## src/rtl/unidade_controle.sv

```systemverilog
// unidade_controle: multicycle control FSM of the accumulator CPU.
// Optional single-step mode: define SINGLE_STEP_EN.
//
// Ports:
//   clock       system clock, all state changes on its rising edge
//   reset       synchronous, active-low
//   opcode      instruction opcode, captured at the end of FETCH
//   ac_zero     accumulator == 8'h00
//   dm_ack      data memory write complete
//   step        single-step request (SINGLE_STEP_EN builds only)
//   ld_ac       accumulator load strobe
//   ac_src      accumulator source: 1 = memory data, 0 = ALU
//   pc_src      PC source: 1 = instruction operand, 0 = PC+1
//   pc_ld       PC load strobe (one per retired instruction)
//   dm_we       data memory write enable
//   halted      FSM parked in HALT
//   err         store timed out waiting for dm_ack
//   state       current state code for the LEDs
//   instr_count retired instruction counter, wraps at 8'hFF
module unidade_controle (
  input  logic       clock,
  input  logic       reset,
  input  logic [3:0] opcode,
  input  logic       ac_zero,
  input  logic       dm_ack,
  input  logic       step,
  output logic       ld_ac,
  output logic       ac_src,
  output logic       pc_src,
  output logic       pc_ld,
  output logic       dm_we,
  output logic       halted,
  output logic       err,
  output logic [2:0] state,
  output logic [7:0] instr_count
);

  localparam logic [2:0] FETCH  = 3'd0;
  localparam logic [2:0] DECODE = 3'd1;
  localparam logic [2:0] EXEC   = 3'd2;
  localparam logic [2:0] WAIT   = 3'd3;
  localparam logic [2:0] HALT   = 3'd4;

  localparam logic [3:0] OP_LDA = 4'h1;
  localparam logic [3:0] OP_STA = 4'h2;
  localparam logic [3:0] OP_JMP = 4'h9;
  localparam logic [3:0] OP_JZ  = 4'hA;
  localparam logic [3:0] OP_HLT = 4'hF;

  // Store timeout: WAIT cycles 1..15 map to waitCnt 0..14.
  localparam logic [3:0] WAIT_LAST = 4'd14;

  logic [3:0] opq;
  logic [3:0] waitCnt;
  logic       acZeroQ;
  logic       dmAckQ;
  logic       fetchGo;
  logic       isLda;
  logic       isSta;
  logic       isAlu;
  logic       isJmp;
  logic       isJz;
  logic       isHlt;

`ifdef SINGLE_STEP_EN
  logic stepQ;

  // stepQ resets high so a step held through reset is not a request.
  always_ff @(posedge clock) begin
    if (!reset) stepQ <= 1'b1;
    else        stepQ <= step;
  end

  assign fetchGo = !stepQ && step;
`else
  logic unusedStep;

  assign unusedStep = step;
  assign fetchGo    = 1'b1;
`endif

  assign isLda = opq == OP_LDA;
  assign isSta = opq == OP_STA;
  assign isAlu = (opq >= 4'h3) && (opq <= 4'h7);
  assign isJmp = opq == OP_JMP;
  assign isJz  = opq == OP_JZ;
  assign isHlt = opq == OP_HLT;

  assign halted = state == HALT;

  // Inputs are captured on the edge opening a cycle, so every
  // output is decoded from flops only and stays flat between edges.
  always_comb begin
    ld_ac  = 1'b0;
    ac_src = 1'b0;
    pc_src = 1'b0;
    pc_ld  = 1'b0;
    dm_we  = 1'b0;
    unique case (1'b1)
      state == EXEC: begin
        unique case (1'b1)
          isHlt: ;
          isSta: begin
            dm_we = 1'b1;
            pc_ld = dmAckQ;
          end
          isJmp: begin
            pc_ld  = 1'b1;
            pc_src = 1'b1;
          end
          isJz: begin
            pc_ld  = 1'b1;
            pc_src = acZeroQ;
          end
          default: begin
            pc_ld  = 1'b1;
            ld_ac  = isLda || isAlu;
            ac_src = isLda;
          end
        endcase
      end
      state == WAIT: begin
        dm_we = 1'b1;
        pc_ld = dmAckQ;
      end
      default: ;
    endcase
  end

  always_ff @(posedge clock) begin
    if (!reset) begin
      state       <= FETCH;
      opq         <= '0;
      waitCnt     <= '0;
      instr_count <= '0;
      err         <= 1'b0;
      acZeroQ     <= 1'b0;
      dmAckQ      <= 1'b0;
    end else begin
      acZeroQ <= ac_zero;
      dmAckQ  <= dm_ack;
      if (pc_ld || (state == EXEC && isHlt))
        instr_count <= instr_count + 8'd1;
      unique case (1'b1)
        state == FETCH: begin
          if (fetchGo) begin
            opq   <= opcode;
            state <= DECODE;
          end
        end
        state == DECODE: state <= EXEC;
        state == EXEC: begin
          waitCnt <= '0;
          if (isHlt)                 state <= HALT;
          else if (isSta && !dmAckQ) state <= WAIT;
          else                       state <= FETCH;
        end
        state == WAIT: begin
          if (dmAckQ) begin
            state <= FETCH;
          end else if (waitCnt == WAIT_LAST) begin
            state <= HALT;
            err   <= 1'b1;
          end else begin
            waitCnt <= waitCnt + 4'd1;
          end
        end
        state == HALT: ;
        default: state <= FETCH;
      endcase
    end
  end

endmodule

```

## config.mk

```make
export PLATFORM = ihp-sg13g2
export DESIGN_NAME = unidade_controle
export DESIGN_NICKNAME = d
export VERILOG_FILES = /design/src/rtl/unidade_controle.sv
export SDC_FILE = /design/constraint.sdc
export NUM_CORES = 1
export LEC_CHECK = 0
export BUFFER_PORTS_ARGS = -buffer_cell sg13g2_buf_2
export CAP_MARGIN = 15
export CELL_PAD_IN_SITES_DETAIL_PLACEMENT = 1
export CELL_PAD_IN_SITES_GLOBAL_PLACEMENT = 1
export CORE_UTILIZATION = 35
export DETAILED_ROUTE_END_ITERATION = 10
export HOLD_SLACK_MARGIN = 0.03
export PLACE_DENSITY = 0.75
export SETUP_SLACK_MARGIN = 0.3
export SLEW_MARGIN = 10
export SYNTH_ARGS = -nofsm -noshare
export SYNTH_HDL_FRONTEND = slang
export SYNTH_SLANG_ARGS = --single-unit
```

## constraint.sdc

```tcl
create_clock -name clock -period 1.2 [get_ports clock]
set_input_delay 0.06 -clock clock [delete_from_list [all_inputs] [get_ports clock]]
set_output_delay 0.06 -clock clock [all_outputs]
set_load 0.01 [all_outputs]
```

; ---- Yosys cells after proc, flatten, opt, wreduce, memory -nomap -nowiden
; Index checks and enable logic that the tools add are counted.
[word_totals]
register_bits = 22
latchBits = 0
ram_bits = 0
romBits = 0
inputBits = 9
out_inout_bits = 18
elab_cells = 66
mem_count = 0
[classes]
add_sub_neg = 2
multipliers = 0
n_div = 0
order_cmp = 2
eq_ne = 13
shift = 0
mux = 29
n_bitwise = 2
reduce_logical = 11
[ops]
columns = op, n
row1 = 2-to-1 mux 1 bit, 19
row2 = == test 4 bit (second input constant), 4
row3 = case mux 3 bit (5 select lines), 1
row4 = 2-to-1 mux 3 bit, 3
row5 = adder 8 x 1 -> 8 bit (second input constant), 1
row6 = 2-to-1 mux 4 bit, 2
row7 = case mux 4 bit (2 select lines), 1
row8 = == test 3 x 2 -> 1 bit (second input constant), 2
row9 = AND reduction 3 bit, 2
row10 = adder 4 x 1 -> 4 bit (second input constant), 1
row11 = == test 4 x 1 -> 1 bit (second input constant), 1
row12 = == test 4 x 2 -> 1 bit (second input constant), 1
row13 = greater-or-equal comparator 4 x 2 -> 1 bit (second input constant), 1
row14 = less-or-equal comparator 4 x 3 -> 1 bit (second input constant), 1
row15 = != test 2 bit (second input constant), 2
row16 = case mux 1 bit (2 select lines), 2
row17 = == test 3 x 1 -> 1 bit (second input constant), 1
row18 = == test 3 bit (second input constant), 1
row19 = logical AND 1 bit, 3
row20 = zero test 3 bit, 1
row21 = != test 3 x 2 -> 1 bit (second input constant), 1
row22 = logical OR 1 bit, 2
row23 = 2-to-1 mux 2 bit, 1
row24 = inverter 1 bit, 2
row25 = 3 further kinds, 3

; ---- Logic depth before layout (Yosys ltp)
; Gate-level depths: netlist of run 1.
[depth]
depth_word = 8
depth_mapped = 4
mapped_depth_nobuf = 4

; ---- Worst setup path after synthesis of run 1
; OpenSTA, ideal clock, no wires.
[synth_timing]
path_type = register -> register
startpoint = register state[1]
endpoint = register instr_count[3]
setup_ns = 0.122
arrival_time_ns = 0.906
t_required_ns = 1.078
setup_slack_ns = 0.172
path_stages_with_launch = 5
path_buffers = 0
period_less_slack_ns = 1.028
cell_sequence = dfrbpq_1 nor2b_2 nand2b_2 nor4_2 mux2_1
[synth_via]
elab_chain_cells = 3
word_cells_on_any_way = 5
classes_between = eq/ne (2) / mux (1) / reduce/logical (2)
[synth_rtl]
columns = item, line
row1 = from (decl), 34  ; output logic [2:0] state,
row2 = from (signal assigned), 132  ; state <= FETCH;
row3 = from (signal assigned), 148  ; state <= DECODE;
row4 = from (signal assigned), 151  ; state == DECODE: state <= EXEC;
row5 = "== test 3 x 2 -> 1 bit, on equally long branches", "122, 100, 142"
row6 = case mux 1 bit (2 select lines) / logical AND 1 bit (equally long branches), "99, 142"
row7 = logical OR 1 bit *, 142  ; if (pc_ld || (state == EXEC && isHlt))
row8 = to (signal assigned), 143  ; instr_count <= instr_count + 8'd1;
row9 = to (decl), 35  ; output logic [7:0] instr_count
; Every way passes the cells marked *; elsewhere a longest branch is shown, timed or not.
; A chain may end at the register's enable or synchronous reset.

; ---- Worst setup path in the final report of run 1
[layout_timing]
startpoint = register state[1]
endpoint = register instr_count[7]
; Same word-level chain as after synthesis.

==> impl_metrics.csv, run 1 <==
group,metric,value,unit
outcome,status,"finished clean",
floorplan,n_tap_cell,0,
timing,drv_slew,0,
timing,worstMarginPinSlew,0.161,ns
layout,final_area,3170,µm²
run,cap_violations,0,
route,drtIter0Drc,118,
worst_setup_path,worstSetupStartpointType,"flop",
floorplan,rows,20,
floorplan,fp.dieH,114,µm
layout,antennaDiodeCount,0,
power_and_ir_drop,vdd_drop_max,6.10,mV
route,wl_metal4,303,µm
synthesis,synthCells,138,
floorplan,pin_count,27,
synthesis,synth_compound_area_frac,0.0710,
synthesis,synthMuxAreaShare,0.0578,
synthesis,synth_warnings,1,
layout,nFillCells,436,
clock_network,clkTransAtPathRegs,0.05,ns
clock_network,cts_tree,"built",
clock_network,clk_latency,0.20,ns
synthesis,syn_area_per_cell,15.9,µm²
min_path,min_path_type,"primary input to flop",
timing,skew,0.00903,ns
power_and_ir_drop,power.density,517,nW/µm²
route,drtPass1Iterations,4,
timing,fin_tns_setup,0,ns
placed_design,detailed_place.area,2620,µm²
clock_network,cts_buffers,5,
route,metal2_length,3.23,mm
layout,layout-drive-gt1-share,0.311,
worst_setup_path,endpoint_kind,"flop",
placed_design,dpl_worst_slack,0.125,ns
timing,fmax,956,MHz
placed_design,routabilityCongestion,0.473,
timing,finalCritPeriodShare,0.872,
floorplan,start_util,0.369,
clock_network,cts_sinks,22,
worst_setup_path,crit_type,"flop to flop",
synthesis,synth_top_area_frac,0.491,
placed_design,hpwl,3.40,mm
floorplan,die_width,114,µm
floorplan,dieArea,13000,µm²
timing,slew_headroom,0.936,
layout,instances_no_fill,235,
synthesis,synth_cell_types,27,
synthesis,synth.cell_area,2200,µm²
placed_design,portBuffers,25,
clock_network,clockBufferDepth,2,
route,wl_per_cell,22.8,µm
global_routing,grt_max_degree,9,
route,dr_wl_metal3,1.83,mm
route,postRouteAntennaNets,0,
global_routing,grt.overflow.total,0,
route,vias,1230,
synthesis,synth_comb_area_leader,"simple AND/OR/NAND/NOR gates",
global_routing,grt_pass1_wl,8.19,mm
route,viasPerCell,5.23,
timing,fanout_violations,0,
placed_design,dp_cells,189,
global_routing,grt_pass1_vias,1292,
timing,hold_viol_final,0,
route,route.detailed.drc,0,
worst_setup_path,critPathArrivalTime,1.12,ns
synthesis,synth_xor_area_frac,0.0198,
route,highest_layer,"Metal5",
clock_network,cts_max_level,2,
synthesis,seq_area_frac_synth,0.491,
clock_network,clk_root_buffer_cell,"buf_4",
timing,setup_viol,0,
timing,timing.final.ws_setup,0.154,ns
synthesis,ys_seq_elements,22,
synthesis,yosysTopAreaCell,"dfrbpq_1",
power_and_ir_drop,p_leak,161,nW
layout,area_growth,44.3,%
synthesis,synthSimpleGateAreaFrac,0.321,
layout,nNetsFinal,243,
global_routing,antenna_found_initial,0,
synthesis,synthTopCellsByArea,"dfrbpq_1, mux2_1, a21oi_1",
worst_setup_path,cp_max_fo,4,
power_and_ir_drop,total_power,1.64,mW
worst_setup_path,crit_required,1.28,ns
global_routing,track_usage,0.0583,
timing,fin_crit,1.05,ns
timing,rsz0062_at_grt,"yes",
floorplan,design.core.area,5950,µm²
route,routed_wl,5.37,mm
## critical path, cell delays in order (launching register included)
cell,delay [ns]
dfrbpq_2,0.21
nor2b_2,0.16
buf_1,0.13
nand4_1,0.14
a21oi_1,0.12
mux2_1,0.18
## synthesized netlist by cell type
| cell type | count |
|---|---|
| dfrbpq_1 | 22 |
| a21oi_1 | 13 |
| nand2_1 | 13 |
| nor2_1 | 13 |
| and2_1 | 12 |
| inv_1 | 12 |
| nor3_1 | 8 |
| mux2_1 | 7 |
| nand4_1 | 6 |
| nor2b_1 | 4 |
| nand3_1 | 3 |
| o21ai_1 | 3 |
| xor2_1 | 3 |
| buf_1 | 2 |
| nand2b_1 | 2 |
| nand2b_2 | 2 |
| nand3b_1 | 2 |
| nor4_2 | 2 |
| a22oi_1 | 1 |
| and3_1 | 1 |
| and4_1 | 1 |
| nor2b_2 | 1 |
| nor3_2 | 1 |
| nor4_1 | 1 |
| or2_1 | 1 |
| or3_2 | 1 |
| tiehi | 1 |
## cell families (layout without fill, tap and decap cells)
group                  after synthesis  count (layout)
other                                1              22
buffers and inverters               14              90
AND/OR/NAND/NOR                     74              74
multiplexers                         7               7
flip-flops                          22              22
AO/OA/AOI/OAI                       17              17
XOR/XNOR                             3               3
## worst paths after layout
check	start	to	slack (ns)	cells after the start
max	state[1]$_SDFFE_PN0P_	instr_count[7]$_SDFFE_PN0P_	0.15	5
max reg2reg	state[1]$_SDFFE_PN0P_	instr_count[7]$_SDFFE_PN0P_	0.15	5
min	opcode[1]	opq[1]$_SDFFE_PN0P_	0.04	3
min reg2reg	err$_SDFFE_PN0P_	err$_SDFFE_PN0P_	0.30	2
## where the power goes
part / total [mW] / internal (mW) / switching (mW)
registers: 1.05 / 1.03 / 0.0203
clock network: 0.347 / 0.168 / 0.179
logic: 0.241 / 0.117 / 0.124
## layout by cell type (no fill, tap or decap), types with 4 or more instances in the layout
master / count
a21oi_1: 12
and2_1: 11
buf_1: 30
buf_2: 34
buf_4: 6
dfrbpq_1: 12
dfrbpq_2: 10
inv_1: 14
mux2_1: 7
nand2_1: 12
nand4_1: 6
nor2_1: 13
nor2b_2: 4
nor3_2: 6
tiehi: 22
## metal layers
metal,track usage,up-vias
Metal3,0.0774,34
Metal4,0.00333,2
Metal2,0.164,538
Metal5,0,-
Metal1,-,656
## through the flow
step,hold slack (ns),utilization
final,0.0354,0.533
after global routing,0.0345,0.533
after CTS,0.0330,0.512
after detailed placement,0.220,0.440
after global placement,0.218,0.440
after floorplan,0.151,-
## registers in the layout (all words and copies together), names as in the netlist
register,cells
err,1
acZeroQ,1
opq,4
instr_count,8
waitCnt,4
state,3
dmAckQ,1
## timing repair
| action | in CTS | in global routing |
|---|---|---|
| endpoints found under the setup margin | 23 | 25 |
| hold buffers | 2 | 1 |
| gates resized for setup | 24 | 8 |
| setup buffers | 28 | 7 |
| pin swaps | 14 | 4 |
| endpoints found under the hold margin | 2 | 1 |
## cell type report
class / count / area, µm² / share of cell area
clock buffer: 6 / 79.8 / 0.0252
clock inverter: 2 / 10.9 / 0.00343
inverter: 12 / 65.3 / 0.0206
multi-input combinational: 101 / 1110 / 0.349
sequential: 22 / 1100 / 0.346
tie: 22 / 160 / 0.0503
timing repair buffer: 70 / 653 / 0.206
Note: power is estimated with default switching activity, not from simulation.
==> inputs of run 2 (changes only) <==
- CORE_UTILIZATION: 35 -> 43
- PLACE_DENSITY: 0.75 -> 0.89
==> impl_metrics.csv, run 2 (synthesized netlist as in run 1, its figures left out) <==
group,metric,value,unit
outcome,status,"finished clean",
power_and_ir_drop,power.net_switching,0.366,mW
timing,fin_crit,1.09,ns
timing,fmax,917,MHz
worst_setup_path,cp_max_fo,5,
placed_design,routabilityCongestion,0.474,
route,viasPerCell,6.05,
worst_setup_path,critPathArrivalTime,1.17,ns
worst_setup_path,critPathBufInv,2,
layout,largest_reg_flops,8,
layout,nNetsFinal,251,
global_routing,antenna_found_initial,0,
power_and_ir_drop,vdd_drop_max,5.85,mV
power_and_ir_drop,p_clk_frac,0.208,
global_routing,track_usage,0.0779,
global_routing,grt.overflow.total,0,
route,postRouteAntennaNets,0,
timing,rsz0062_at_grt,"yes",
layout,largest-register,"instr_count",
placed_design,portBuffers,25,
worst_setup_path,r2r_start,"opq[0]$_SDFFE_PN0P_",
worst_setup_path,worstSetupStartpointType,"flop",
layout,final_cell_mix,"buf_1, buf_2, tiehi",
clock_network,cts_buffers,5,
clock_network,cts_tree,"built",
run,cap_violations,0,
clock_network,cts_sinks,22,
timing,setup_viol,0,
layout,reg_top3,"instr_count (8), opq (4), waitCnt (4)",
route,metal2_length,4.12,mm
worst_setup_path,path_cells,"buf_8 > or2_1 > o21ai_1 > buf_1 > a21oi_1 > mux2_1",
floorplan,fp.dieH,106,µm
route,drtPass1Iterations,4,
worst_setup_path,crit_start,"opq[0]$_SDFFE_PN0P_",
route,vias,1469,
placed_design,hpwl,3.58,mm
power_and_ir_drop,power_frac_comb,0.173,
power_and_ir_drop,p_int,1.33,mW
floorplan,rows,18,
worst_setup_path,cp_slowest_stage_delay,0.21,ns
timing,fanout_violations,0,
layout,final_common_cell,"buf_1",
floorplan,pin_count,27,
min_path,min_from,"opcode[2]",
timing,fin_tns_setup,0,ns
route,dr_wl_metal3,2.66,mm
layout,layout-drive-gt1-share,0.362,
route,routed_wl,7.30,mm
power_and_ir_drop,swShare,0.216,
clock_network,clockBufferDepth,2,
floorplan,design.core.area,4830,µm²
floorplan,dieArea,11300,µm²
clock_network,cts_max_level,2,
worst_setup_path,crit_type,"flop to flop",
timing,slew_headroom,0.921,
route,route.detailed.drc,0,
global_routing,grt_max_degree,9,
global_routing,grt_pass1_vias,1354,
route,wl_metal4,526,µm
power_and_ir_drop,seqPwrFrac,0.619,
clock_network,clkTransAtPathRegs,0.05,ns
timing,worstMarginPinSlew,0.199,ns
layout,antennaDiodeCount,0,
worst_setup_path,slowest_stage,"dfrbpq_2",
floorplan,start_util,0.455,
route,wl_per_cell,30.0,µm
power_and_ir_drop,power.density,508,nW/µm²
timing,skew,0.00747,ns
clock_network,clk_root_buffer_cell,"buf_4",
worst_setup_path,crit_required,1.28,ns
timing,finalCritPeriodShare,0.909,
timing,drv_slew,0,
worst_setup_path,endpoint_kind,"flop",
floorplan,n_tap_cell,0,
worst_setup_path,reg2reg_slack,0.11,ns
timing,hold_viol_final,0,
min_path,min_path_type,"primary input to flop",
global_routing,grt_pass1_wl,9.25,mm
worst_setup_path,cpLargestDelayFamily,"compound AO/OA/AOI/OAI gates",
floorplan,die_width,106,µm
clock_network,clk_latency,0.20,ns
layout,area_growth,52.2,%
route,drtIter0Drc,164,
timing,hold_slack,0.0335,ns
power_and_ir_drop,p_leak,83.1,nW
## run 2: changes by cell type in the layout (fill, tap and decap cells not counted), moves of 2 or more
cell           previous run  this run
nand2_1                  12         8
a21oi_1                  12         6
nor3_1                    3         1
dlygate4sd3_1             3         5
buf_2                    34        32
nand2_2                   1         5
buf_8                     3         5
buf_1                    30        36
nor3_2                    6         8
a21oi_2                   1         7
## run 2: layer usage
layer | track usage | vias up | part of all wire
Metal4 | 0.0109 | 0 | 0.072
Metal3 | 0.0936 | 72 | 0.36
Metal1 | - | 673 | -
Metal5 | 0 | - | 0
Metal2 | 0.225 | 724 | 0.56
## run 2: repair_timing
item,4_1_cts,5_1_grt
endpoints found under the setup margin,24,26
gates resized for setup,28,22
endpoints found under the hold margin,3,0
pin swaps,13,16
setup buffers,20,20
hold buffers,5,0
## run 2: worst min-delay path, stage by stage
cell and delay [ns]:
buf_2 0.06, nand2_2 0.03, a21oi_2 0.04
## run 2: layout make-up
type / instances / area, µm²
fill: 336 / 1490
multi-input combinational: 101 / 1170
sequential: 22 / 1100
timing repair buffer: 78 / 758
tie: 22 / 160
clock buffer: 6 / 79.8
inverter: 12 / 67.1
clock inverter: 2 / 10.9
## run 2: power by group through the flow
stage	registers, mW	logic [mW]	clock network, mW
2_1_floorplan	1.06	0.0933	0
3_3_place_gp	1.06	0.147	0
3_5_place_dp	1.06	0.155	0
4_1_cts	1.05	0.223	0.353
5_1_grt	1.05	0.314	0.397
6_report	1.05	0.294	0.353
## run 2: metrics by stage
step	cells	power (mW)	setup slack, ns	utilization	area [µm²]
3_5_place_dp	190	1.21	0.134	0.544	2630
6_report	243	1.70	0.109	0.692	3340
5_1_grt	243	1.76	0.0582	0.692	3340
4_1_cts	223	1.62	0.210	0.640	3090
3_3_place_gp	190	1.20	0.182	0.544	2630
2_1_floorplan	159	1.15	0.236	-	2360
## run 2: final timing paths
path / to / cells past startpoint
worst max register to register: instr_count[7]$_SDFFE_PN0P_ / 6
worst min register to register: err$_SDFFE_PN0P_ / 2
worst max-delay path: instr_count[7]$_SDFFE_PN0P_ / 6
worst min-delay path: opq[2]$_SDFFE_PN0P_ / 3
==> inputs of run 3 (changes only) <==
- REMOVE_ABC_BUFFERS: default -> 1
==> impl_metrics.csv, run 3 (synthesized netlist as in run 1, its figures left out) <==
group,metric,value,unit
floorplan,n_tap_cell,0,
layout,instances_no_fill,234,
power_and_ir_drop,total_power,1.66,mW
timing,setup_viol,0,
timing,fanout_violations,0,
clock_network,clockBufferDepth,2,
clock_network,cts_max_level,2,
layout,final_area,3200,µm²
power_and_ir_drop,power.density,520,nW/µm²
global_routing,grt_pass1_wl,9.31,mm
worst_setup_path,reg2reg_to,"opq[0]$_SDFFE_PN0P_",
route,vias,1419,
route,metal2_length,4.24,mm
floorplan,dieArea,11300,µm²
floorplan,die_width,106,µm
timing,drv_slew,0,
outcome,status,"finished clean",
global_routing,grt-busiest-layer,"Metal2",
global_routing,grtUsagemetal3,0.0968,
worst_setup_path,cp_max_fo,5,
route,wl_metal4,373,µm
timing,worstMarginPinSlew,0.223,ns
timing,skew,0.00860,ns
clock_network,cts_tree,"built",
worst_setup_path,crit_type,"flop to flop",
route,viasPerCell,6.06,
worst_setup_path,worstSetupStartpointType,"flop",
global_routing,grt.overflow.total,0,
layout,area_growth,45.4,%
placed_design,detailed_place.area,2610,µm²
layout,nNetsFinal,243,
floorplan,fp.dieH,106,µm
worst_setup_path,slowest_stage,"nor3_1",
global_routing,grt_pass1_vias,1330,
worst_setup_path,rr_worst_depth,6,
global_routing,gr-usage-metal4,0.00782,
worst_setup_path,cp.depth,6,
placed_design,hpwl,3.42,mm
run,cap_violations,0,
worst_setup_path,path_cells,"buf_8 > buf_1 > nor3_1 > inv_1 > nand2_1 > a21oi_1",
floorplan,design.core.area,4830,µm²
worst_setup_path,cpLargestDelayFamily,"buffers and inverters",
global_routing,grt_max_degree,9,
clock_network,clkTransAtPathRegs,0.05,ns
power_and_ir_drop,p_leak,92.4,nW
worst_setup_path,critPathBufInv,3,
route,routed_wl,7.15,mm
route,wl_per_cell,30.6,µm
route,route.detailed.drc,0,
route,dr_wl_metal3,2.54,mm
clock_network,clk_root_buffer_cell,"buf_4",
worst_setup_path,crit_required,1.27,ns
route,postRouteAntennaNets,0,
route,drtIter0Drc,136,
timing,fmax,938,MHz
timing,fin_crit,1.07,ns
worst_setup_path,endpoint,"opq[0]$_SDFFE_PN0P_",
route,drtPass1Iterations,4,
worst_setup_path,r2r_start,"state[1]$_SDFFE_PN0P_",
layout,layout-drive-gt1-share,0.333,
layout,final_common_cell,"buf_1",
worst_setup_path,crit_start,"state[1]$_SDFFE_PN0P_",
clock_network,cts_buffers,5,
global_routing,antenna_found_initial,0,
worst_setup_path,cp_slowest_stage_delay,0.22,ns
layout,final_cell_mix,"buf_1, buf_2, tiehi",
placed_design,dp_cells,189,
global_routing,grt_use_metal2,0.231,
clock_network,clk_latency,0.20,ns
timing,slew_headroom,0.911,
placed_design,routabilityCongestion,0.474,
global_routing,track_usage,0.0795,
min_path,min_path_type,"primary input to flop",
clock_network,cts_sinks,22,
timing,hold_viol_final,0,
layout,largest_reg_flops,8,
floorplan,pin_count,27,
timing,rsz0062_at_grt,"yes",
floorplan,start_util,0.455,
layout,reg_top3,"instr_count (8), opq (4), waitCnt (4)",
worst_setup_path,reg2reg_slack,0.13,ns
timing,finalCritPeriodShare,0.888,
placed_design,portBuffers,25,
worst_setup_path,endpoint_kind,"flop",
power_and_ir_drop,vdd_drop_max,3.87,mV
layout,largest-register,"instr_count",
worst_setup_path,critPathArrivalTime,1.14,ns
layout,antennaDiodeCount,0,
timing,fin_tns_setup,0,ns
floorplan,rows,18,
==> run 3: how the worst min path moves through the flow <==
| stage | endpoint | depth (start not counted) | slack (ns) | start |
|---|---|---|---|---|
| after detailed placement | acZeroQ$_SDFF_PN0_ | 2 | 0.22 | ac_zero |
| after CTS | opq[2]$_SDFFE_PN0P_ | 3 | 0.03 | opcode[2] |
| after global routing | opq[1]$_SDFFE_PN0P_ | 3 | 0.03 | opcode[1] |
| after floorplan | acZeroQ$_SDFF_PN0_ | 1 | 0.15 | reset |
| after global placement | acZeroQ$_SDFF_PN0_ | 2 | 0.22 | ac_zero |
| final | opq[1]$_SDFFE_PN0P_ | 3 | 0.04 | opcode[1] |
==> run 3: what timing repair did <==
| item | 4_1_cts | 5_1_grt |
|---|---|---|
| setup buffers | 19 | 17 |
| endpoints found under the setup margin | 23 | 26 |
| pin swaps | 16 | 13 |
| resized for setup | 29 | 13 |
| endpoints found under the hold margin | 2 | 0 |
| hold buffers | 2 | 0 |
==> run 3: layer usage <==
layer / vias up / share of wire
Metal3: 68 / 0.36
Metal2: 699 / 0.59
Metal1: 652 / -
Metal4: 0 / 0.052
Metal5: - / 0
==> run 3: stage by stage <==
| step | utilization | setup slack [ns] | hold WS (ns) |
|---|---|---|---|
| 6_report | 0.661 | 0.134 | 0.0433 |
| 5_1_grt | 0.661 | 0.0411 | 0.0326 |
| 4_1_cts | 0.621 | 0.224 | 0.0332 |
| 3_5_place_dp | 0.541 | 0.0974 | 0.217 |
| 3_3_place_gp | 0.541 | 0.150 | 0.217 |
| 2_1_floorplan | - | 0.172 | 0.147 |
==> run 3: final cells by class <==
cell class                      count  area, µm²
Clock buffer                        5       72.6
Timing Repair Buffer               70        655
Inverter                           12       67.1
Multi-Input combinational cell    101       1130
Sequential cell                    22       1100
Fill cell                         338       1640
Clock inverter                      2       10.9
Tie cell                           22        160
==> run 3: power by group <==
part | internal, mW | switching (mW)
combinational | 0.119 | 0.152
sequential | 1.03 | 0.0208
clock | 0.159 | 0.182
total | 1.31 | 0.355
==> run 3: tightest hold or removal path, cell delays in order <==
cell and delay (ns):
buf_2 0.06, nand2_1 0.04, a21oi_1 0.05
